$ cat src/rtl/muldiv_unit_pkg.sv
// Shared encodings and operand-class helpers for the RV32M multiply/divide unit.
package muldiv_unit_pkg;

  typedef enum logic [2:0] {
    MD_OP_MUL    = 3'd0,
    MD_OP_MULH   = 3'd1,
    MD_OP_MULHSU = 3'd2,
    MD_OP_MULHU  = 3'd3,
    MD_OP_DIV    = 3'd4,
    MD_OP_DIVU   = 3'd5,
    MD_OP_REM    = 3'd6,
    MD_OP_REMU   = 3'd7
  } md_op_e;

  typedef enum logic [1:0] {
    MD_ST_IDLE,
    MD_ST_MUL,
    MD_ST_DIV,
    MD_ST_DONE
  } md_state_e;

  function automatic logic mul_rs1_signed(input md_op_e op);
    return (op == MD_OP_MUL) || (op == MD_OP_MULH) || (op == MD_OP_MULHSU);
  endfunction

  function automatic logic mul_rs2_signed(input md_op_e op);
    return (op == MD_OP_MUL) || (op == MD_OP_MULH);
  endfunction

  function automatic logic div_signed(input md_op_e op);
    return (op == MD_OP_DIV) || (op == MD_OP_REM);
  endfunction

  function automatic logic div_is_rem(input md_op_e op);
    return (op == MD_OP_REM) || (op == MD_OP_REMU);
  endfunction

endpackage

$ cat src/rtl/muldiv_divider.sv
// Iterative unsigned restoring divider: one quotient bit per edge, MSB first.
module muldiv_divider #(
  parameter int XLEN = 32
) (
  input  logic            clk,
  input  logic            rst,
  input  logic            start,
  input  logic            kill,
  input  logic [XLEN-1:0] dividend,
  input  logic [XLEN-1:0] divisor,
  output logic [XLEN-1:0] quotient,
  output logic [XLEN-1:0] remainder,
  output logic            done
);

  localparam int CW = $clog2(XLEN);

  logic [CW-1:0]   cnt;
  logic            running;
  logic [XLEN-1:0] divisor_q;
  logic [XLEN:0]   shifted;
  logic [XLEN:0]   diff;

  // quotient doubles as the dividend shift register; its MSB feeds the partial remainder
  assign shifted = {remainder, quotient[XLEN-1]};
  assign diff    = shifted - {1'b0, divisor_q};

  always_ff @(posedge clk or posedge rst) begin
    if (rst) begin
      quotient  <= '0;
      remainder <= '0;
      divisor_q <= '0;
      cnt       <= '0;
      running   <= 1'b0;
      done      <= 1'b0;
    end else if (kill) begin
      running <= 1'b0;
      done    <= 1'b0;
    end else if (start) begin
      quotient  <= dividend;
      remainder <= '0;
      divisor_q <= divisor;
      cnt       <= '0;
      running   <= 1'b1;
      done      <= 1'b0;
    end else begin
      done <= 1'b0;
      if (running) begin
        if (!diff[XLEN]) begin
          remainder <= diff[XLEN-1:0];
          quotient  <= {quotient[XLEN-2:0], 1'b1};
        end else begin
          remainder <= shifted[XLEN-1:0];
          quotient  <= {quotient[XLEN-2:0], 1'b0};
        end
        cnt <= cnt + 1'b1;
        if (cnt == CW'(XLEN - 1)) begin
          running <= 1'b0;
          done    <= 1'b1;
        end
      end
    end
  end

endmodule

$ cat src/rtl/muldiv_unit.sv
// RV32M multiply/divide unit: pipelined multiplier, iterative divider with
// single-cycle divide-by-zero and signed-overflow fast paths.
module muldiv_unit
  import muldiv_unit_pkg::*;
#(
  parameter int XLEN        = 32,
  parameter int MUL_LATENCY = 2
) (
  input  logic            clk_i,
  input  logic            rst_i,
  input  logic            start_i,
  input  logic            kill_i,
  input  logic [2:0]      op_i,
  input  logic [XLEN-1:0] rs1_val_i,
  input  logic [XLEN-1:0] rs2_val_i,
  output logic            busy_o,
  output logic            valid_o,
  output logic [XLEN-1:0] result_o
);

  md_state_e state_q, state_d;
  md_op_e    op;
  logic      accept;

  assign op     = md_op_e'(op_i);
  assign accept = start_i && !kill_i && (state_q == MD_ST_IDLE || state_q == MD_ST_DONE);

  // Multiply: sign-extend to 2*XLEN so the low 2*XLEN product bits are exact for every mix
  logic                   ext1, ext2;
  logic signed [2*XLEN-1:0] mul_a, mul_b, product;
  logic [XLEN-1:0]        mul_sel;
  logic [XLEN-1:0]        mul_pipe [MUL_LATENCY];
  logic [2:0]             mul_cnt;
  logic                   mul_last;

  assign ext1     = mul_rs1_signed(op) & rs1_val_i[XLEN-1];
  assign ext2     = mul_rs2_signed(op) & rs2_val_i[XLEN-1];
  assign mul_a    = {{XLEN{ext1}}, rs1_val_i};
  assign mul_b    = {{XLEN{ext2}}, rs2_val_i};
  assign product  = mul_a * mul_b;
  assign mul_sel  = (op == MD_OP_MUL) ? product[XLEN-1:0] : product[2*XLEN-1:XLEN];
  assign mul_last = (mul_cnt == 3'(MUL_LATENCY - 1));

  logic            sdiv, rs1_neg, rs2_neg, div_by_zero, div_ovf, div_start;
  logic [XLEN-1:0] dividend_mag, divisor_mag, fast_res;
  logic [XLEN-1:0] div_quo, div_rem, div_fixed;
  logic            div_done;
  logic            fast_q, is_rem_q, neg_quo_q, neg_rem_q;
  logic [XLEN-1:0] fast_res_q;

  assign sdiv         = div_signed(op);
  assign rs1_neg      = sdiv & rs1_val_i[XLEN-1];
  assign rs2_neg      = sdiv & rs2_val_i[XLEN-1];
  assign div_by_zero  = (rs2_val_i == '0);
  assign div_ovf      = sdiv && (rs1_val_i == {1'b1, {(XLEN-1){1'b0}}}) && (rs2_val_i == '1);
  assign dividend_mag = rs1_neg ? -rs1_val_i : rs1_val_i;
  assign divisor_mag  = rs2_neg ? -rs2_val_i : rs2_val_i;
  assign div_start    = accept && op_i[2] && !div_by_zero && !div_ovf;

  always_comb begin
    fast_res = '1;
    if (div_by_zero)
      fast_res = div_is_rem(op) ? rs1_val_i : '1;
    else if (div_ovf)
      fast_res = div_is_rem(op) ? '0 : rs1_val_i;
  end

  // Remainder follows the dividend's sign, quotient the xor of both signs
  assign div_fixed = is_rem_q ? (neg_rem_q ? -div_rem : div_rem)
                              : (neg_quo_q ? -div_quo : div_quo);

  muldiv_divider #(.XLEN(XLEN)) u_divider (
    .clk       (clk_i),
    .rst       (rst_i),
    .start     (div_start),
    .kill      (kill_i),
    .dividend  (dividend_mag),
    .divisor   (divisor_mag),
    .quotient  (div_quo),
    .remainder (div_rem),
    .done      (div_done)
  );

  always_ff @(posedge clk_i or posedge rst_i) begin
    if (rst_i) state_q <= MD_ST_IDLE;
    else       state_q <= state_d;
  end

  always_comb begin
    state_d = state_q;
    busy_o  = (state_q == MD_ST_MUL) || (state_q == MD_ST_DIV);
    valid_o = (state_q == MD_ST_DONE);
    if (kill_i) begin
      state_d = MD_ST_IDLE;
    end else begin
      case (state_q)
        MD_ST_IDLE, MD_ST_DONE:
          state_d = start_i ? (op_i[2] ? MD_ST_DIV : MD_ST_MUL) : MD_ST_IDLE;
        MD_ST_MUL: if (mul_last) state_d = MD_ST_DONE;
        MD_ST_DIV: if (fast_q || div_done) state_d = MD_ST_DONE;
        default:   state_d = MD_ST_IDLE;
      endcase
    end
  end

  always_ff @(posedge clk_i or posedge rst_i) begin
    if (rst_i) begin
      for (int i = 0; i < MUL_LATENCY; i++) mul_pipe[i] <= '0;
      mul_cnt    <= '0;
      fast_q     <= 1'b0;
      fast_res_q <= '0;
      is_rem_q   <= 1'b0;
      neg_quo_q  <= 1'b0;
      neg_rem_q  <= 1'b0;
      result_o   <= '0;
    end else begin
      for (int i = 1; i < MUL_LATENCY; i++) mul_pipe[i] <= mul_pipe[i-1];
      if (accept) begin
        mul_pipe[0] <= mul_sel;
        mul_cnt     <= '0;
        fast_q      <= div_by_zero || div_ovf;
        fast_res_q  <= fast_res;
        is_rem_q    <= div_is_rem(op);
        neg_quo_q   <= rs1_neg ^ rs2_neg;
        neg_rem_q   <= rs1_neg;
      end else if (state_q == MD_ST_MUL) begin
        mul_cnt <= mul_cnt + 3'd1;
      end
      if (!kill_i) begin
        if (state_q == MD_ST_MUL && mul_last)
          result_o <= mul_pipe[MUL_LATENCY-1];
        else if (state_q == MD_ST_DIV && fast_q)
          result_o <= fast_res_q;
        else if (state_q == MD_ST_DIV && div_done)
          result_o <= div_fixed;
      end
    end
  end

endmodule

$ cat config.mk
export PLATFORM = asap7
export DESIGN_NAME = muldiv_unit
export DESIGN_NICKNAME = d
export VERILOG_FILES = /design/src/rtl/muldiv_unit_pkg.sv /design/src/rtl/muldiv_divider.sv /design/src/rtl/muldiv_unit.sv
export SDC_FILE = /design/constraint.sdc
export NUM_CORES = 2
export LEC_CHECK = 0
export BUFFER_PORTS_ARGS = -buffer_cell BUFx3_ASAP7_75t_R
export CAP_MARGIN = 10
export CORE_MARGIN = 1
export CORE_UTILIZATION = 55
export CORNER = BC
export DETAILED_ROUTE_END_ITERATION = 12
export PLACE_DENSITY = 0.76
export SYNTH_ARGS = -nofsm -noshare
export SYNTH_HDL_FRONTEND = slang
export SYNTH_SLANG_ARGS = --single-unit
export TNS_END_PERCENT = 100
$ cat constraint.sdc
# times in ps, capacitances in fF
create_clock -name clk_i -period 1540 [get_ports clk_i]
set_clock_uncertainty 15 [all_clocks]
set_input_delay 77 -clock clk_i [delete_from_list [all_inputs] [get_ports clk_i]]
set_output_delay 77 -clock clk_i [all_outputs]
set_load 1 [all_outputs]
==> impl_metrics.py <==
metrics = {
    "place": {
        "portBuffers": 104,
        "place_hpwl_microns": 14100,
        "place_ws_ps": 610,
        "place_area_sq_um": 789,
        "place_congestion": 0.630,
    },
    "clock_tree": {
        "cts_sinks": 240,
        "cts_tree": "done",
        "numCtsBuffers": 14,
        "clockBufferDepth": 3,
        "cts_resized": 0,
        "holdBufCountCts": 0,
        "clock_latency_ps": 65,
        "htreeDepth": 1,
        "root_buffer": "BUFx8",
        "clk_pin_slew_ps": 14,
        "post-cts-setup-buffers": 0,
    },
    "timing": {
        "fin_ws_ps": 652,
        "relSlewSlack": 0.181,
        "hold_slack_ps": 13.3,
        "timing.fmax_mhz": 1130,
        "fin_crit_sh": 0.576,
        "setup_viol": 0,
        "rsz0062_at_grt": "false",
        "worstMarginPinSlew_ps": 262,
        "finalSetupTns_ps": 0,
        "drv_slew": 0,
        "finalCriticalPeriod_ps": 888,
        "hold_viol": 0,
    },
    "final_layout": {
        "final-seq-area_sq_um": 91.0,
        "finalInstanceArea_sq_um": 795,
        "area.growth.synth_to_final_pct": 0.827,
        "final_nets": 8230,
        "multiInputGateArea_sq_um": 577,
        "n_fill_cell": 7370,
        "antenna_cells": 0,
        "drive_gt1_frac": 0.332,
    },
    "synth": {
        "synth_top_area_frac": 0.271,
        "syn_area_sq_um": 788,
        "synth_top_area_cell": "FAx1",
        "synth_most_common_cell": "INVx1",
        "ys_ff_latch": 240,
        "synthAdderAreaFrac": 0.290,
        "synth-simple-area-share": 0.225,
        "synth_commonest_cells": "INVx1 (2049), AND2x2 (1147), FAx1 (1047)",
        "yosys_warnings": 1,
        "synth_area_leaders": "FAx1 (27%), AND2x2 (13%), DFFASRHQNx1 (12%)",
        "synth.distinct_cells": 46,
        "synth_cells": 7140,
        "ys.flop_type": "DFFASRHQNx1",
        "synthArstFlopShare": 1.00,
        "synth-compound-area-share": 0.111,
        "synth-xor-area-share": 0.107,
        "synth_comb_area_leader": "adder cells",
        "syn_area_per_cell_sq_um": 0.110,
        "yosysSeqAreaShare": 0.115,
    },
    "die": {
        "die_y_microns": 39.9,
        "io_pins": 105,
        "die_w_microns": 39.9,
        "initial_core_util": 0.555,
        "rows": 139,
        "core_sq_um": 1420,
        "dieArea_sq_um": 1590,
    },
    "global_routing": {
        "grt_pass1_vias": 54202,
        "grt_use_total": 0.143,
        "grt-ovfl-total": 0,
        "grt_start_max_net_pins": 129,
        "grt_pass1_wl_microns": 29000,
    },
    "route": {
        "m4_length_microns": 3010,
        "wl_m2_microns": 5400,
        "wirelength_microns": 18600,
        "drc": 0,
        "ant_nets": 0,
        "post_drt_wl_per_cell_microns": 2.49,
        "dr.pass1.iters": 4,
        "vias_per_cell": 7.47,
        "route.m3.wl_microns": 9770,
        "drt-initial-drc-count": 1507,
        "vias": 55755,
    },
    "outcome": {
        "status": "finished, final reports clean",
    },
    "setup_path": {
        "r2r_setup_slack_ps": 1008,
        "required_ps": 1572,
        "rr_worst_depth": 18,
        "rr_startpoint": "u_divider.remainder[0]",
        "crit_arrival_ps": 920,
        "crit_type": "in -> reg",
        "critPathCaptureType": "flip-flop",
        "worstSetupEndpoint": "mul_pipe[63]",
        "worst-path-max-fanout": 41,
        "start_kind": "input port",
        "startpoint": "rs1_val_i[31]",
        "r2r_end": "u_divider.remainder[31]",
    },
    "run": {
        "drv_cap": 0,
    },
    "min_path": {
        "hp-class": "in -> async",
    },
}
==> flip-flops by register name, summed over array words and instances, names as in the netlist <==
name	count
u_divider.remainder	32
is_rem_q	1
u_divider.quotient	32
mul_pipe	64
fast_res_q	32
u_divider.running	1
mul_cnt	3
u_divider.done	1
u_divider.cnt	5
neg_quo_q	1
neg_rem_q	1
u_divider.divisor_q	32
result_o	32
fast_q	1
state_q	2
==> how the worst min path moves through the flow <==
stage	slack [ps]	cells past startpoint	startpoint	endpoint
detailed placement	18	1	mul_pipe[37]	mul_pipe[5]
CTS	16	1	mul_pipe[39]	mul_pipe[7]
finish	13	2	rst_i	result_o[25]
global route	15	2	rst_i	result_o[25]
floorplan	17	1	mul_pipe[50]	mul_pipe[18]
global placement	18	1	mul_pipe[63]	mul_pipe[31]
==> stage by stage <==
step           utilization  instances
5_1_grt              0.560       7468
3_5_place_dp         0.556       7444
6_report             0.560       7468
3_3_place_gp         0.556       7444
2_1_floorplan            -       7379
4_1_cts              0.560       7468
==> cell families (layout without fill, tap and decap cells) <==
group,count (synthesis),in the layout
AOI/OAI and AO/OA,764,764
xor gates and xnor gates,525,525
adders and majority gates,1157,1157
buffers and inverters,2450,2191
DFF,240,240
other,1,240
and+or+nand+nor,2003,2003
==> area by class of cell <==
| class | count | area share |
|---|---|---|
| multi-input cells | 4449 | 0.727 |
| flip-flops and latches | 240 | 0.115 |
| inverters | 2050 | 0.113 |
| tie cells | 240 | 0.0132 |
| repair buffers | 117 | 0.0130 |
| well taps | 348 | 0.0128 |
| clock buffers | 20 | 0.00629 |
| clock inverters | 4 | 0.000752 |
==> layout by cell type, fill, tap and decap left out, types with 153 or more instances in the layout <==
| cell type | n |
|---|---|
| FAx1 | 1047 |
| OA21x2 | 192 |
| XNOR2x2 | 352 |
| TIEHIx1 | 240 |
| NAND2x1 | 250 |
| AND2x2 | 1147 |
| NOR2x1 | 153 |
| INVx1 | 2048 |
| AO21x1 | 184 |
| DFFASRHQNx1 | 240 |
| XOR2x2 | 173 |
==> worst max-delay path: stages <==
cell,delay [ps]
BUFx3,27
OA211x2,79
OA21x2,39
MAJx2,23
AND2x2,28
NAND2x1,19
OA21x2,19
XNOR2x2,28
INVx1,91
FAx1,75
INVx1,15
FAx1,31
INVx1,14
FAx1,33
INVx1,15
FAx1,67
XOR2x2,43
NAND2x1,12
INVx1,12
NAND2x1,7
AND2x2,15
MAJx2,19
MAJx2,20
INVx1,6
AO221x1,16
XNOR2x2,22
OA211x2,18
==> metal layers <==
metal  share of wire  track usage  up-vias
M6          0.000054            0        0
M2              0.29        0.329    32451
M7                 0            0        -
M3              0.53        0.316     4715
M1                 -            -    18259
M4              0.16       0.0332      326
M5             0.022       0.0177        4
Power is left out: the tool's default activity adds up to more than one toggle a clock period on the data nets, which glitch-free logic cannot reach.
